`config.mk`:
```
export PLATFORM = asap7
export DESIGN_NAME = spi_master_tx
export DESIGN_NICKNAME = d
export VERILOG_FILES = /design/src/rtl/spi_master_tx.sv
export SDC_FILE = /design/constraint.sdc
export NUM_CORES = 1
export LEC_CHECK = 0
export BUFFER_PORTS_ARGS = -buffer_cell BUFx2_ASAP7_75t_R
export CAP_MARGIN = 10
export CORE_ASPECT_RATIO = 1.4
export CORE_MARGIN = 1
export CORE_UTILIZATION = 59
export CORNER = BC
export DETAILED_ROUTE_END_ITERATION = 16
export PLACE_DENSITY = 0.88
export SYNTH_ARGS = -nofsm -noshare
export SYNTH_HDL_FRONTEND = slang
export SYNTH_SLANG_ARGS = --single-unit
```
`constraint.sdc`:
```
# times in ps, capacitances in fF
create_clock -name clk -period 270 [get_ports clk]
set_input_delay 13.5 -clock clk [delete_from_list [all_inputs] [get_ports clk]]
set_output_delay 13.5 -clock clk [all_outputs]
set_load 2 [all_outputs]
```
`src/rtl/spi_master_tx.sv`:
```
// SPI mode-0 master: pulls bytes from a sync FIFO and shifts them out MSB first
// while capturing miso; back-to-back bytes keep cs_n low, otherwise a CS gap follows.
module spi_master_tx #(
  parameter int CLK_DIV = 4,
  parameter int CS_GAP  = 2
) (
  input  logic       clk,
  input  logic       rst,
  input  logic       en,
  input  logic       fifo_empty,
  input  logic [7:0] fifo_dout,
  output logic       fifo_rde,
  input  logic       miso,
  output logic       sclk,
  output logic       mosi,
  output logic       cs_n,
  output logic [7:0] rx_data,
  output logic       rx_valid,
  output logic       busy
);

  typedef enum logic [1:0] {IDLE, FETCH, SHIFT, GAP} state_e;

  localparam logic [7:0] DIV_LAST = 8'(CLK_DIV - 1);
  localparam logic [7:0] GAP_LAST = 8'(CS_GAP - 1);

  state_e     state_q, state_d;
  logic [7:0] div_q, div_d;
  logic [7:0] gap_q, gap_d;
  logic [2:0] bit_q, bit_d;
  logic [7:0] tx_q, tx_d;
  logic [7:0] rxs_q, rxs_d;
  logic       sclk_q, sclk_d;
  logic       mosi_q, mosi_d;
  logic       cs_n_q, cs_n_d;
  logic       rde_q, rde_d;
  logic [7:0] rx_data_q, rx_data_d;
  logic       rx_valid_q, rx_valid_d;
  logic       busy_q, busy_d;

  always_comb begin
    state_d    = state_q;
    div_d      = div_q;
    gap_d      = gap_q;
    bit_d      = bit_q;
    tx_d       = tx_q;
    rxs_d      = rxs_q;
    sclk_d     = sclk_q;
    mosi_d     = mosi_q;
    cs_n_d     = cs_n_q;
    rde_d      = 1'b0;
    rx_data_d  = rx_data_q;
    rx_valid_d = 1'b0;
    unique case (state_q)
      // The read strobe is registered, so the FIFO data arrives one cycle after
      // the strobe; the strobe cycle itself is spent waiting before FETCH.
      IDLE: begin
        sclk_d = 1'b0;
        cs_n_d = 1'b1;
        mosi_d = 1'b0;
        if (rde_q)                    state_d = FETCH;
        else if (en && !fifo_empty)   rde_d   = 1'b1;
      end
      FETCH: begin
        tx_d    = fifo_dout;
        mosi_d  = fifo_dout[7];
        cs_n_d  = 1'b0;
        sclk_d  = 1'b0;
        div_d   = '0;
        bit_d   = '0;
        state_d = SHIFT;
      end
      SHIFT: begin
        if (rde_q) begin
          state_d = FETCH;
        end else if (div_q == DIV_LAST) begin
          div_d  = '0;
          sclk_d = ~sclk_q;
          if (!sclk_q) begin
            rxs_d = {rxs_q[6:0], miso};
          end else if (bit_q != 3'd7) begin
            bit_d  = bit_q + 3'd1;
            tx_d   = {tx_q[6:0], 1'b0};
            mosi_d = tx_q[6];
          end else begin
            rx_data_d  = rxs_q;
            rx_valid_d = 1'b1;
            if (en && !fifo_empty) begin
              rde_d = 1'b1;
            end else begin
              cs_n_d  = 1'b1;
              mosi_d  = 1'b0;
              gap_d   = '0;
              state_d = GAP;
            end
          end
        end else begin
          div_d = div_q + 8'd1;
        end
      end
      GAP: begin
        if (gap_q == GAP_LAST) state_d = IDLE;
        else                   gap_d   = gap_q + 8'd1;
      end
      default: state_d = IDLE;
    endcase
    busy_d = (state_d != IDLE);
  end

  always_ff @(posedge clk) begin
    if (rst) begin
      state_q    <= IDLE;
      div_q      <= '0;
      gap_q      <= '0;
      bit_q      <= '0;
      tx_q       <= '0;
      rxs_q      <= '0;
      sclk_q     <= 1'b0;
      mosi_q     <= 1'b0;
      cs_n_q     <= 1'b1;
      rde_q      <= 1'b0;
      rx_data_q  <= '0;
      rx_valid_q <= 1'b0;
      busy_q     <= 1'b0;
    end else begin
      state_q    <= state_d;
      div_q      <= div_d;
      gap_q      <= gap_d;
      bit_q      <= bit_d;
      tx_q       <= tx_d;
      rxs_q      <= rxs_d;
      sclk_q     <= sclk_d;
      mosi_q     <= mosi_d;
      cs_n_q     <= cs_n_d;
      rde_q      <= rde_d;
      rx_data_q  <= rx_data_d;
      rx_valid_q <= rx_valid_d;
      busy_q     <= busy_d;
    end
  end

  assign fifo_rde = rde_q;
  assign sclk     = sclk_q;
  assign mosi     = mosi_q;
  assign cs_n     = cs_n_q;
  assign rx_data  = rx_data_q;
  assign rx_valid = rx_valid_q;
  assign busy     = busy_q;

endmodule

```
Word level (Yosys, flattened, before mapping)
Index checks and enable logic that the tools add are counted.

word-level totals
  RAM bits = 0
  latch bits = 0
  ROM bits = 0
  memories = 0
  logic and storage cells = 104
  input bits = 13
  register bits = 50
  output and inout bits = 14

operators by class
  div/mod/pow operators = 0
  reduce and logical (&&, ||, !) cells = 18
  shift operators = 0
  mux-type cells = 51
  multipliers = 0
  $lt $le $gt $ge = 0
  add/subtract/negate cells = 3
  equal/unequal tests = 14
  bitwise logic cells = 5

operators with widths
  kind                                            number
  two-way mux 8 bit                               8
  one-hot mux 8 bit (2 select lines)              2
  two-way mux 7 bit                               4
  two-way mux 1 bit                               19
  adder 8 x 1 -> 8 bit (second input constant)    2
  AND reduction 5 bit                             3
  two-way mux 2 bit                               7
  != test 2 bit (second input constant)           7
  one-hot mux 7 bit (2 select lines)              1
  two-way mux 3 bit                               4
  == test 8 x 1 -> 1 bit (second input constant)  1
  == test 8 x 2 -> 1 bit (second input constant)  1
  one-hot mux 2 bit (4 select lines)              1
  nonzero test 2 bit                              4
  AND reduction 7 bit                             1
  != test 3 bit (second input constant)           2
  one-hot mux 1 bit (3 select lines)              2
  one-hot mux 3 bit (2 select lines)              1
  AND reduction 6 bit                             1
  inverter 1 bit                                  5
  OR reduction 5 bit                              1
  == test 2 bit (second input constant)           2
  one-hot mux 1 bit (2 select lines)              2
  AND reduction 4 bit                             1
  other kinds (9)                                 9

Logic depth before layout (Yosys ltp)
Gate-level depths: netlist of run 1.

  depth after elaboration = 9
  mapped depth = 8
  gate-level depth less buffers = 5

Worst setup path before layout of run 1
OpenSTA, ideal clock, no wires.

  path kind = register to register
  start point = reg div_q[3]
  end point = reg rde_q, in the netlist fifo_rde
  slack = 65.6 ps
  period minus slack after synthesis = 204.4 ps
  buffers on the path = 1
  cell stages (with the launch flop) = 7
  library setup time = 15.4 ps
  data arrival time = 189.0 ps
  data required time = 254.6 ps
  cells stage by stage = DFFHQNx1 -> AND4x1 -> AND4x2 -> AND3x1 -> BUFx6f -> AO21x1 -> AND5x2

between the ends
  cells in the longest elaborated chain, start to end = 4

RTL lines
  element                             RTL line  RTL
  from (decl)                         28        logic [7:0] div_q, div_d;
  from (signal assigned)              127       div_q <= div_d;
  == test 8 x 2 -> 1 bit              76        end else if (div_q == DIV_LAST) begin
  two-way mux 1 bit                   76
  two-way mux 1 bit                   74        if (rde_q) begin
  one-hot mux 1 bit (2 select lines)  54        unique case (state_q)
  to (signal assigned)                135       rde_q <= rde_d;
  to (decl)                           36        logic rde_q, rde_d;

Every way passes these cells.
A chain may end at the register's enable or synchronous reset.

Worst setup path after layout of run 1
  start point = reg div_q[3]
  end point = reg rx_data_q[3], in the netlist rx_data[3]

between the ends
  cells in the longest elaborated chain, start to end = 2

RTL lines
  element                               RTL line  RTL
  == test 8 x 2 -> 1 bit                76
  AND reduction 5 bit (no source line)  n/a
  to (signal assigned)                  136       rx_data_q <= rx_data_d;
  to (decl)                             37        logic [7:0] rx_data_q, rx_data_d;

Every way passes these cells.

==> summary.txt, run 1 <==
Run status
  • Status: finished, final reports clean

Global route
  • Total congestion overflow: 0
  • All-Layer GR Usage: 0.0768
  • Largest net degree at the start of global routing: 22
  • First-pass GRT wire length: approximately 1000 um
  • Vias in the first global route: around 2300

Detailed routing
  • DR pass1 iterations: 3
  • Initial DRC count: 24
  • Antenna Violating Nets Remaining: 0
  • Wire length on M2: slightly above 200 um
  • # DRC: 0
  • WL/cell: between 1.5 and 2 um
  • M4 wire len: around 38 um
  • Via density: roughly 6.5
  • WL M3: 313 um
  • Via Count: between 2000 and 2500
  • Highest metal used: M5
  • Post-Route WL: 575 um

Layout
  • Fin nets: 325
  • Most frequent cells in the layout: DFFHQNx1, BUFx2, INVx1
  • Commonest non-fill, non-tap cell in the layout: DFFHQNx1
  • Util after Layout: 0.698
  • N_diodes: 0
  • Share of cells above drive strength 1: 0.348
  • Area delta synth->final: 13.8%

Critical path
  • Reg2Reg Setup Slack: ~54 ps
  • WP data arrival: between 200 and 250 ps
  • Crit-path max FO: 16
  • Crit path required time: just over 300 ps
  • Kind of critical path: flip-flop to flip-flop
  • Slowest cell on crit path: DFFHQNx1
  • Endpoint class of the critical path: flip-flop
  • Worst Setup Start Kind: flip-flop
  • Crit-path cells: AND4x1 > AND4x2 > AND3x1 > BUFx3 > OR2x2 > OA211x2
  • CP max stage delay: about 54 ps

Die
  • Die W: 8.58 um
  • Initial core utilization: 0.614
  • Core ar.: between 50 and 60 um^2
  • Row count: 33
  • Die area: 96.1 um^2
  • Ports: 27
  • Die height: approximately 11 um

Yosys
  • Synth cell types: 29
  • Seq/Total Area, Yosys: 0.408
  • Post-Syn Instances: ~270
  • Synth Register Bits: 50
  • Synth area leaders: DFFHQNx1, OA211x2, NAND2x1, INVx1, AO21x1
  • Number of synthesis warnings: 1
  • Mapped cell area: roughly 36 um^2
  • Syn_nets: between 200 and 300
  • Synthesized area per cell: 0.130 um^2
  • Cell taking the most area after synthesis: DFFHQNx1
  • Post-synth top area share: 0.408

Placement
  • Detailed Place HPWL: roughly 420 um
  • Gp weighted congestion: approximately 0.52
  • Pre-CTS WS: 56.0 ps
  • Buffers added on ports: 26

Power
  • PwrDens: around 12000 mW/mm^2
  • Peak VDD IR: between 3 and 4 mV
  • LEAKAGE: around 26 nW

Clocking
  • Setup repair bufs after CTS: 0
  • Worst skew pair latency: approximately 43 ps
  • CTS H-Tree Depth: 2
  • Clock Sink Count: 50
  • Root Buffer: BUFx2
  • TritonCTS clock tree: built
  • Worst-path clk slew: 34 ps
  • Clk buf depth: 2
  • Total CTS buffers: 5

Timing
  • Relative slew slack: 0.708
  • Worst slew pin tran: around 94 ps
  • Final setup margin: approximately 54 ps
  • Minimum clock period: roughly 220 ps
  • Fin. max-slew vios: 0
  • WHS: approximately 8 ps
  • Fin. Hold Viols: 0
  • Tcrit/Tclk final: 0.798
  • RSZ-0062 raised after global routing: false
  • Clock Skews: 4.40 ps
  • # setup viols final: 0
  • Setup Total Neg Slack: 0 ps
  • Achievable frequency: approximately 4600 MHz

Run
  • Max Cap Viol: 0

Worst hold path
  • Worst min-delay path category: input port to flip-flop
==> metal layers <==
| layer | global-route usage | vias up |
|---|---|---|
| M3 | 0.171 | 112 |
| M7 | 0 | - |
| M5 | 0.0278 | 0 |
| M1 | - | 1021 |
| M6 | 0 | 0 |
| M2 | 0.151 | 1299 |
| M4 | 0.0210 | 18 |
==> critical path: cells and delay by family (launching register included) <==
kind	cells	cell delay, ps
simple gates	4	107
compound gates	1	19
flops	1	54
buf+inv	1	25
==> state kept, by name (all words and copies together), names as in the netlist <==
register  cells
div_q         8
gap_q         8
rx_data       8
rxs_q         8
tx_q          7
bit_q         3
state_q       2
busy          1
cs_n          1
fifo_rde      1
mosi          1
rx_valid      1
sclk          1
==> cell usage after synthesis <==
cell type and n:
OA21x2 5, AND4x1 5, XOR2x2 2, OR2x2 5, AND5x1 2, OR3x1 12, OAI21x1 9, BUFx12f 1
AND4x2 1, OR4x1 2, NAND2x1 30, INVx1 34, INVx3 1, AND5x2 1, NAND3x1 1, AO32x1 3
AO221x1 1, OA211x2 29, AOI21x1 8, BUFx2 10, NOR2x1 14, BUFx6f 1, AO21x1 14, DFFHQNx1 50
BUFx4f 1, AOI211x1 7, AO211x2 1, AND3x1 12, AND2x2 12
==> area by class of cell <==
cell class | instances | area (um^2)
Clock buffer | 7 | 0.875
Clock inverter | 1 | 0.0729
Fill cell | 321 | 17.6
Inverter | 35 | 1.56
Multi-Input combinational cell | 176 | 18.3
Sequential cell | 50 | 14.6
Tap cell | 66 | 1.92
Timing Repair Buffer | 44 | 3.30
==> power breakdown <==
part	switching, W	internal (W)
Sequential	0.00000285	0.000282
Clock	0.0000920	0.0000816
Combinational	0.0000189	0.0000155
Total	0.000114	0.000379
==> per-stage QoR <==
step / instance area (um^2) / std cells / total power (W)
6_report: 40.6 / 379 / 0.000493
5_1_grt: 40.6 / 379 / 0.000502
4_1_cts: 40.6 / 378 / 0.000494
3_5_place_dp: 38.8 / 359 / 0.000326
3_3_place_gp: 38.8 / 359 / 0.000326
2_1_floorplan: 35.7 / 274 / 0.000319
==> cells by family after synthesis <==
| logic type | after synthesis | synth area share |
|---|---|---|
| compound gates | 77 | 0.253 |
| flops | 50 | 0.408 |
| buf+inv | 48 | 0.0788 |
| xor+xnor | 2 | 0.00898 |
| simple gates | 97 | 0.251 |
==> worst paths after layout <==
kind / from / to / cells after the start
worst max register to register: div_q[3]$_SDFFE_PP0P_ / rx_data[3]$_SDFFE_PP0P_ / 6
worst min register to register: bit_q[2]$_SDFFE_PP0P_ / bit_q[2]$_SDFFE_PP0P_ / 1
worst max-delay path: div_q[3]$_SDFFE_PP0P_ / rx_data[3]$_SDFFE_PP0P_ / 6
worst min-delay path: fifo_dout[0] / tx_q[0]$_SDFFE_PP0P_ / 4
==> what timing repair did <==
item	in CTS	in global routing
endpoints found under the hold margin	10	1
hold buffers	11	1
resized for setup	0	0
setup endpoints to repair	0	0
Note: power is estimated with default switching activity, not from simulation.
==> inputs of run 2 (changes only) <==
--- a/config.mk
+++ b/config.mk
@@ -5,14 +5,15 @@
 export SDC_FILE = /design/constraint.sdc
 export NUM_CORES = 1
 export LEC_CHECK = 0
+export ABC_AREA = 1
 export BUFFER_PORTS_ARGS = -buffer_cell BUFx2_ASAP7_75t_R
 export CAP_MARGIN = 10
 export CORE_ASPECT_RATIO = 1.4
 export CORE_MARGIN = 1
-export CORE_UTILIZATION = 59
+export CORE_UTILIZATION = 60
 export CORNER = BC
 export DETAILED_ROUTE_END_ITERATION = 16
-export PLACE_DENSITY = 0.88
+export PLACE_DENSITY = 0.89
 export SYNTH_ARGS = -nofsm -noshare
 export SYNTH_HDL_FRONTEND = slang
 export SYNTH_SLANG_ARGS = --single-unit
==> constraint.sdc (replaced) <==
# times in ps, capacitances in fF
create_clock -name clk -period 200 [get_ports clk]
set_input_delay 10 -clock clk [delete_from_list [all_inputs] [get_ports clk]]
set_output_delay 10 -clock clk [all_outputs]
set_load 2 [all_outputs]
==> summary.txt, run 2 <==
Timing
  • Clock Skews: 5.18 ps (was 4.40 ps)
  • RSZ-0062 raised after global routing: false (unchanged)
  • Fin. max-slew vios: 0 (unchanged)
  • Fin. Hold Viols: 0 (unchanged)
  • Tcrit/Tclk final: 0.976 (was 0.798)
  • Setup Total Neg Slack: 0 ps (unchanged)
  • Relative slew slack: 0.802 (was 0.708)
  • Achievable frequency: 5120 MHz (was 4640 MHz)
  • # setup viols final: 0 (unchanged)
  • Minimum clock period: 195 ps (was 216 ps)
  • WHS: 1.25 ps (was 7.97 ps)
  • Worst slew pin tran: 63.4 ps (was 93.5 ps)

Detailed routing
  • Initial DRC count: 17 (was 24)
  • Via Count: 2681 (was 2450)
  • DR pass1 iterations: 4 (was 3)
  • # DRC: 0 (unchanged)
  • Via density: 5.85 (was 6.46)
  • WL/cell: 1.40 um (was 1.52 um)
  • Post-Route WL: 640 um (was 575 um)
  • Antenna Violating Nets Remaining: 0 (unchanged)

Power
  • Comb power frac: 0.099 (was 0.070)
  • Internal power: 0.000525 W (was 0.000379 W)
  • Reg power frac: 0.548 (was 0.578)
  • LEAKAGE: 30.1 nW (was 25.6 nW)
  • Switching share of power: 0.260 (was 0.231)
  • Peak VDD IR: 5.46 mV (was 3.79 mV)
  • PwrDens: 14800 mW/mm^2 (was 12100 mW/mm^2)
  • Clk pwr share: 0.354 (was 0.353)
  • Net Sw Power: 0.000184 W (was 0.000114 W)

Clocking
  • TritonCTS clock tree: built (unchanged)
  • Clk buf depth: 2 (unchanged)
  • Clock Sink Count: 50 (unchanged)
  • Total CTS buffers: 5 (unchanged)
  • CTS H-Tree Depth: 2 (unchanged)
  • Worst-path clk slew: 38 ps (was 34 ps)
  • Worst skew pair latency: 44 ps (was 43 ps)
  • Root Buffer: BUFx2 (unchanged)

Die
  • Core ar.: 64.8 um^2 (was 58.2 um^2)
  • Die area: 104 um^2 (was 96.1 um^2)
  • Ports: 27 (unchanged)
  • Die height: 11.7 um (was 11.2 um)
  • Die W: 8.90 um (was 8.58 um)
  • Row count: 35 (was 33)
  • Initial core utilization: 0.617 (was 0.614)

Yosys
  • Seq/Total Area, Yosys: 0.364 (was 0.408)
  • Number of synthesis warnings: 1 (unchanged)
  • Synth area leaders: DFFHQNx1, AOI21x1, NAND2x1, NOR2x1, INVx1 (was DFFHQNx1, OA211x2, NAND2x1, INVx1, AO21x1)
  • Async SR Flop Fraction: 0 (unchanged)
  • Synth cell count leaders: DFFHQNx1, INVx1, AOI21x1 (was DFFHQNx1, INVx1, NAND2x1)
  • Main flop type after synthesis: DFFHQNx1 (unchanged)
  • Cell taking the most area after synthesis: DFFHQNx1 (unchanged)
  • Synth Register Bits: 50 (unchanged)
  • Post-Syn Instances: 321 (was 274)
  • Syn_nets: 334 (was 287)
  • Post-synth top area share: 0.364 (was 0.408)
  • Synthesized area per cell: 0.125 um^2 (was 0.130 um^2)
  • Synth cell types: 28 (was 29)
  • Mapped cell area: 40.0 um^2 (was 35.7 um^2)

Layout
  • Commonest non-fill, non-tap cell in the layout: INVx1 (was DFFHQNx1)
  • Fin nets: 400 (was 325)
  • Most frequent cells in the layout: INVx1, DFFHQNx1, BUFx2 (was DFFHQNx1, BUFx2, INVx1)
  • Area delta synth->final: 19.3% (was 13.8%)
  • N_diodes: 0 (unchanged)
  • Fin area: 47.7 um^2 (was 40.6 um^2)
  • Share of cells above drive strength 1: 0.307 (was 0.348)
  • Final non-filler cell total: 458 (was 379)

Critical path
  • Crit Reg-Reg Startpoint: div_q[1]$_SDFFE_PP0P_ (was div_q[3]$_SDFFE_PP0P_)
  • Worst Setup Start Kind: flip-flop (unchanged)
  • Crit-path max FO: 17 (was 16)
  • Reg2Reg Setup Slack: 5 ps (was 54 ps)
  • Crit path required time: 236 ps (was 304 ps)
  • End of the worst register-to-register path: rx_data[7]$_SDFFE_PP0P_ (was rx_data[3]$_SDFFE_PP0P_)
  • Endpoint class of the critical path: flip-flop (unchanged)
  • R2R depth: 6 (unchanged)
  • Kind of critical path: flip-flop to flip-flop (unchanged)
  • WP data arrival: 231 ps (was 250 ps)

Placement
  • Detailed Place HPWL: 498 um (was 425 um)
  • Gp weighted congestion: 0.503 (was 0.518)
  • Buffers added on ports: 26 (unchanged)
  • Placed Area: 45.1 um^2 (was 38.8 um^2)
  • Number of cells after detailed placement: 433 (was 359)

Global route
  • Vias in the first global route: 2766 (was 2297)
  • Largest net degree at the start of global routing: 18 (was 22)
  • Total congestion overflow: 0 (unchanged)
  • All-Layer GR Usage: 0.0822 (was 0.0768)
  • First-pass GRT wire length: 1.12 mm (was 973 um)

Run
  • Max Cap Viol: 0 (unchanged)

Worst hold path
  • Worst min-delay path category: input port to flip-flop (unchanged)
  • Worst Hold Depth: 5 (was 4)
  • Hold path start: en (was fifo_dout[0])
  • Hold EP: fifo_rde$_SDFF_PP0_ (was tx_q[0]$_SDFFE_PP0P_)

Run status
  • Status: finished, final reports clean (unchanged)
[run 2: cell types whose count changed in the layout (fill, tap and decap cells not counted), sizes merged, moves of 11 or more]
cell	change
OA211	-28
NOR2	+26
AOI21	+34
NAND2	+16
OA21	+11
BUF	+22
OR3	-12
INV	+18
[run 2: worst max path at each step]
stage	start	depth (start not counted)	to	slack [ps]
after floorplan	div_q[0]$_SDFFE_PP0P_	8	rx_data[7]$_SDFFE_PP0P_	-2
after global placement	state_q[1]$_SDFF_PP0_	8	rxs_q[2]$_SDFFE_PP0P_	3
after detailed placement	state_q[1]$_SDFF_PP0_	8	rxs_q[2]$_SDFFE_PP0P_	-0.9
after CTS	state_q[1]$_SDFF_PP0_	8	rxs_q[4]$_SDFFE_PP0P_	2
after global routing	state_q[0]$_SDFF_PP0_	8	tx_q[5]$_SDFFE_PP0P_	0.2
final	div_q[1]$_SDFFE_PP0P_	6	rx_data[7]$_SDFFE_PP0P_	5
[run 2: power by group through the flow]
| stage | Clock (W) | Combinational [W] | Sequential, W |
|---|---|---|---|
| after floorplan | 0 | 0.0000490 | 0.000402 |
| after global placement | 0 | 0.0000618 | 0.000403 |
| after detailed placement | 0 | 0.0000623 | 0.000403 |
| after CTS | 0.000252 | 0.0000688 | 0.000388 |
| after global routing | 0.000261 | 0.0000731 | 0.000389 |
| final | 0.000251 | 0.0000699 | 0.000388 |
[run 2: final cells by class]
| type | count | area (um^2) |
|---|---|---|
| multi-input cells | 210 | 22.1 |
| fillers | 333 | 17.1 |
| flip-flops and latches | 50 | 14.6 |
| repair buffers | 67 | 5.38 |
| inverters | 53 | 2.39 |
| well taps | 70 | 2.04 |
| clock buffers | 6 | 0.802 |
| clock inverters | 2 | 0.423 |
[run 2: repair_timing]
action,in CTS,in global routing
endpoints found under the setup margin,7,12
setup buffers,0,2
hold buffers,15,0
resized for setup,1,3
hold endpoints to repair,15,0
pin swaps,0,1
[run 2: per-stage QoR]
stage                     total power (W)   util  setup WS, ps
after floorplan                  0.000451      -         -1.86
after global placement           0.000464  0.696          2.99
after detailed placement         0.000465  0.696        -0.909
after CTS                        0.000709  0.733          1.67
after global routing             0.000723  0.737         0.173
final                            0.000709  0.737          4.88
[run 2: logic make-up (layout without fill, tap and decap cells)]
kind of cell	count (synthesis)	in the layout	share of synthesized area
buffers and inverters	61	128	0.0849
and+or+nand+nor	111	111	0.280
DFF	50	50	0.364
AOI/OAI and AO/OA	98	98	0.267
xor gates and xnor gates	1	1	0.00401
[run 2: metal layers]
layer | wire length (um) | GRT usage | vias up
M1 | - | - | 1159
M3 | 357 | 0.191 | 70
M2 | 229 | 0.158 | 1430
M7 | 0 | 0 | -
M5 | 22 | 0.0253 | 0
M4 | 30 | 0.0206 | 22
M6 | 0 | 0 | 0
[run 2: critical path, stage by stage (launching register included)]
cell and delay (ps):
DFFHQNx1 52, NOR2x2 13, AND3x2 16, NAND2x2 19, NOR2x2 21, NAND2x2 34
OA21x2 25
==> inputs of run 3 (changes only) <==
--- a/config.mk
+++ b/config.mk
@@ -9,7 +9,6 @@
 export BUFFER_PORTS_ARGS = -buffer_cell BUFx2_ASAP7_75t_R
 export CAP_MARGIN = 10
 export CORE_ASPECT_RATIO = 1.4
-export CORE_MARGIN = 1
 export CORE_UTILIZATION = 60
 export CORNER = BC
 export DETAILED_ROUTE_END_ITERATION = 16
==> constraint.sdc (replaced) <==
# times in ps, capacitances in fF
create_clock -name clk -period 200 [get_ports clk]
set_input_delay 10 -clock clk [delete_from_list [all_inputs] [get_ports clk]]
set_output_delay 10 -clock clk [all_outputs]
set_load 0.5 [all_outputs]
==> summary.txt, run 3 (synthesis results as in run 2) <==
Run status
  • Status: finished, final reports clean (unchanged)

Power
  • LEAKAGE: 31.1 nW (was 30.1 nW)
  • Peak VDD IR: 4.47 mV (was 5.46 mV)
  • PwrDens: 13700 mW/mm^2 (was 14800 mW/mm^2)

Timing
  • Fin. Hold Viols: 0 (unchanged)
  • Achievable frequency: 5100 MHz (was 5120 MHz)
  • Relative slew slack: 0.808 (was 0.802)
  • Worst slew pin tran: 61.5 ps (was 63.4 ps)
  • WHS: 2.28 ps (was 1.25 ps)
  • # setup viols final: 0 (unchanged)
  • Fin. max-slew vios: 0 (unchanged)
  • Minimum clock period: 196 ps (was 195 ps)
  • RSZ-0062 raised after global routing: false (unchanged)
  • Final setup margin: 3.84 ps (was 4.88 ps)
  • Tcrit/Tclk final: 0.981 (was 0.976)
  • Clock Skews: 5.52 ps (was 5.18 ps)

Die
  • Row count: 35 (unchanged)
  • Die height: 11.7 um (unchanged)
  • Initial core utilization: 0.617 (unchanged)
  • Die area: 104 um^2 (unchanged)
  • Core ar.: 64.8 um^2 (unchanged)
  • Die W: 8.90 um (unchanged)
  • Ports: 27 (unchanged)

Clocking
  • Worst skew pair latency: 45 ps (was 44 ps)
  • Clock Sink Count: 50 (unchanged)
  • Worst-path clk slew: 40 ps (was 38 ps)
  • Clk buf depth: 2 (unchanged)
  • CTS H-Tree Depth: 2 (unchanged)
  • Total CTS buffers: 5 (unchanged)
  • Root Buffer: BUFx2 (unchanged)
  • TritonCTS clock tree: built (unchanged)

Detailed routing
  • WL M3: 374 um (was 357 um)
  • Antenna Violating Nets Remaining: 0 (unchanged)
  • Wire length on M2: 227 um (was 229 um)
  • M4 wire len: 43 um (was 30 um)
  • WL/cell: 1.42 um (was 1.40 um)
  • Post-Route WL: 663 um (was 640 um)
  • Via Count: 2755 (was 2681)
  • Via density: 5.91 (was 5.85)
  • Initial DRC count: 23 (was 17)
  • DR pass1 iterations: 2 (was 4)
  • # DRC: 0 (unchanged)

Placement
  • Gp weighted congestion: 0.506 (was 0.503)
  • Detailed Place HPWL: 511 um (was 498 um)
  • Pre-CTS WS: 3.07 ps (was -0.909 ps)
  • Buffers added on ports: 26 (unchanged)
  • Number of cells after detailed placement: 433 (unchanged)

Worst hold path
  • Worst min-delay path category: input port to flip-flop (unchanged)
  • Hold path start: rst (was en)
  • Worst Hold Depth: 4 (was 5)
  • Hold EP: cs_n$_SDFFE_PP1P_ (was fifo_rde$_SDFF_PP0_)

Layout
  • Filler cells: 334 (was 333)
  • Fin nets: 408 (was 400)
  • N_diodes: 0 (unchanged)
  • Area delta synth->final: 20.2% (was 19.3%)
  • Final non-filler cell total: 466 (was 458)
  • Commonest non-fill, non-tap cell in the layout: INVx1 (unchanged)
  • Share of cells above drive strength 1: 0.321 (was 0.307)
  • Most frequent cells in the layout: INVx1, BUFx2, DFFHQNx1 (was INVx1, DFFHQNx1, BUFx2)

Critical path
  • Worst Setup Start Kind: flip-flop (unchanged)
  • CP dominant cell by count: BUFx6f
  • Crit-path max FO: 13 (was 17)
  • End of the worst register-to-register path: tx_q[6]$_SDFFE_PP0P_ (was rx_data[7]$_SDFFE_PP0P_)
  • Crit-path cells: BUFx6f > OA21x2 > NOR2x2 > AND2x4 > NAND2x2 > BUFx6f > BUFx3 > AOI21x1 (was NOR2x2 > AND3x2 > NAND2x2 > NOR2x2 > NAND2x2 > OA21x2)
  • Crit path required time: 234 ps (was 236 ps)
  • CP max stage delay: 60 ps (was 52 ps)
  • R2R depth: 8 (was 6)
  • Slowest cell on crit path: DFFHQNx2 (was DFFHQNx1)
  • Kind of critical path: flip-flop to flip-flop (unchanged)
  • Crit Reg-Reg Startpoint: state_q[0]$_SDFF_PP0_ (was div_q[1]$_SDFFE_PP0P_)
  • WP data arrival: 230 ps (was 231 ps)
  • Reg2Reg Setup Slack: 4 ps (was 5 ps)
  • Endpoint class of the critical path: flip-flop (unchanged)

Global route
  • First-pass GRT wire length: 1.13 mm (was 1.12 mm)
  • All-Layer GR Usage: 0.0835 (was 0.0822)
  • Largest net degree at the start of global routing: 19 (was 18)
  • Vias in the first global route: 2711 (was 2766)
  • Total congestion overflow: 0 (unchanged)

Run
  • Max Cap Viol: 0 (unchanged)
[run 3: per-stage QoR]
step	total power [W]	TNS [ps]	utilization	cell area [um^2]
floorplan	0.000451	-1.44	-	40.0
finish	0.000660	0	0.742	48.1
detailed placement	0.000464	0	0.697	45.2
global placement	0.000464	0	0.697	45.2
global route	0.000676	0	0.742	48.1
CTS	0.000655	0	0.726	47.1
[run 3: worst max-delay path by stage]
stage | startpoint | end | slack, ps | cells past startpoint
finish | state_q[0]$_SDFF_PP0_ | tx_q[6]$_SDFFE_PP0P_ | 4 | 8
global route | gap_q[0]$_SDFFE_PP0P_ | gap_q[7]$_SDFFE_PP0P_ | 0.2 | 8
CTS | state_q[0]$_SDFF_PP0_ | tx_q[2]$_SDFFE_PP0P_ | 3 | 8
detailed placement | state_q[0]$_SDFF_PP0_ | rxs_q[7]$_SDFFE_PP0P_ | 3 | 7
global placement | state_q[0]$_SDFF_PP0_ | tx_q[3]$_SDFFE_PP0P_ | 6 | 8
floorplan | div_q[0]$_SDFFE_PP0P_ | rx_data[7]$_SDFFE_PP0P_ | -1 | 8
[run 3: layout make-up]
cell class / count / area [um^2] / area share
Inverter: 53 / 2.39 / 0.0497
Tap cell: 70 / 2.04 / 0.0425
Clock inverter: 3 / 0.350 / 0.00728
Sequential cell: 50 / 14.6 / 0.304
Multi-Input combinational cell: 210 / 22.1 / 0.459
Timing Repair Buffer: 75 / 6.23 / 0.129
Clock buffer: 5 / 0.365 / 0.00758
[run 3: critical path: cells and delay by family (launching register included)]
family	cells	cell delay, ps
AOI/OAI and AO/OA	2	24
buffers and inverters	3	55
DFF	1	60
and+or+nand+nor	3	42
[run 3: what timing repair did]
item | 4_1_cts | 5_1_grt
gates cloned | 0 | 0
hold endpoints to repair | 15 | 2
hold buffers | 15 | 2
resized for setup | 2 | 1
pin swaps | 0 | 3
setup endpoints to repair | 9 | 9
setup buffers | 0 | 8
[run 3: metal layers]
layer  track usage  vias up  share of wire
M5          0.0245        0          0.026
M2           0.158     1465           0.34
M3           0.196       95           0.56
M1               -     1175              -
M6               0        0              0
M7               0        -              0
M4          0.0226       20          0.065
[run 3: report_power, final]
group	leakage, nW	internal [W]	total, W	switching (W)
clock network	0.511	0.0000520	0.000198	0.000146
registers	8.34	0.000383	0.000389	0.00000512
logic	22.2	0.0000337	0.0000740	0.0000402
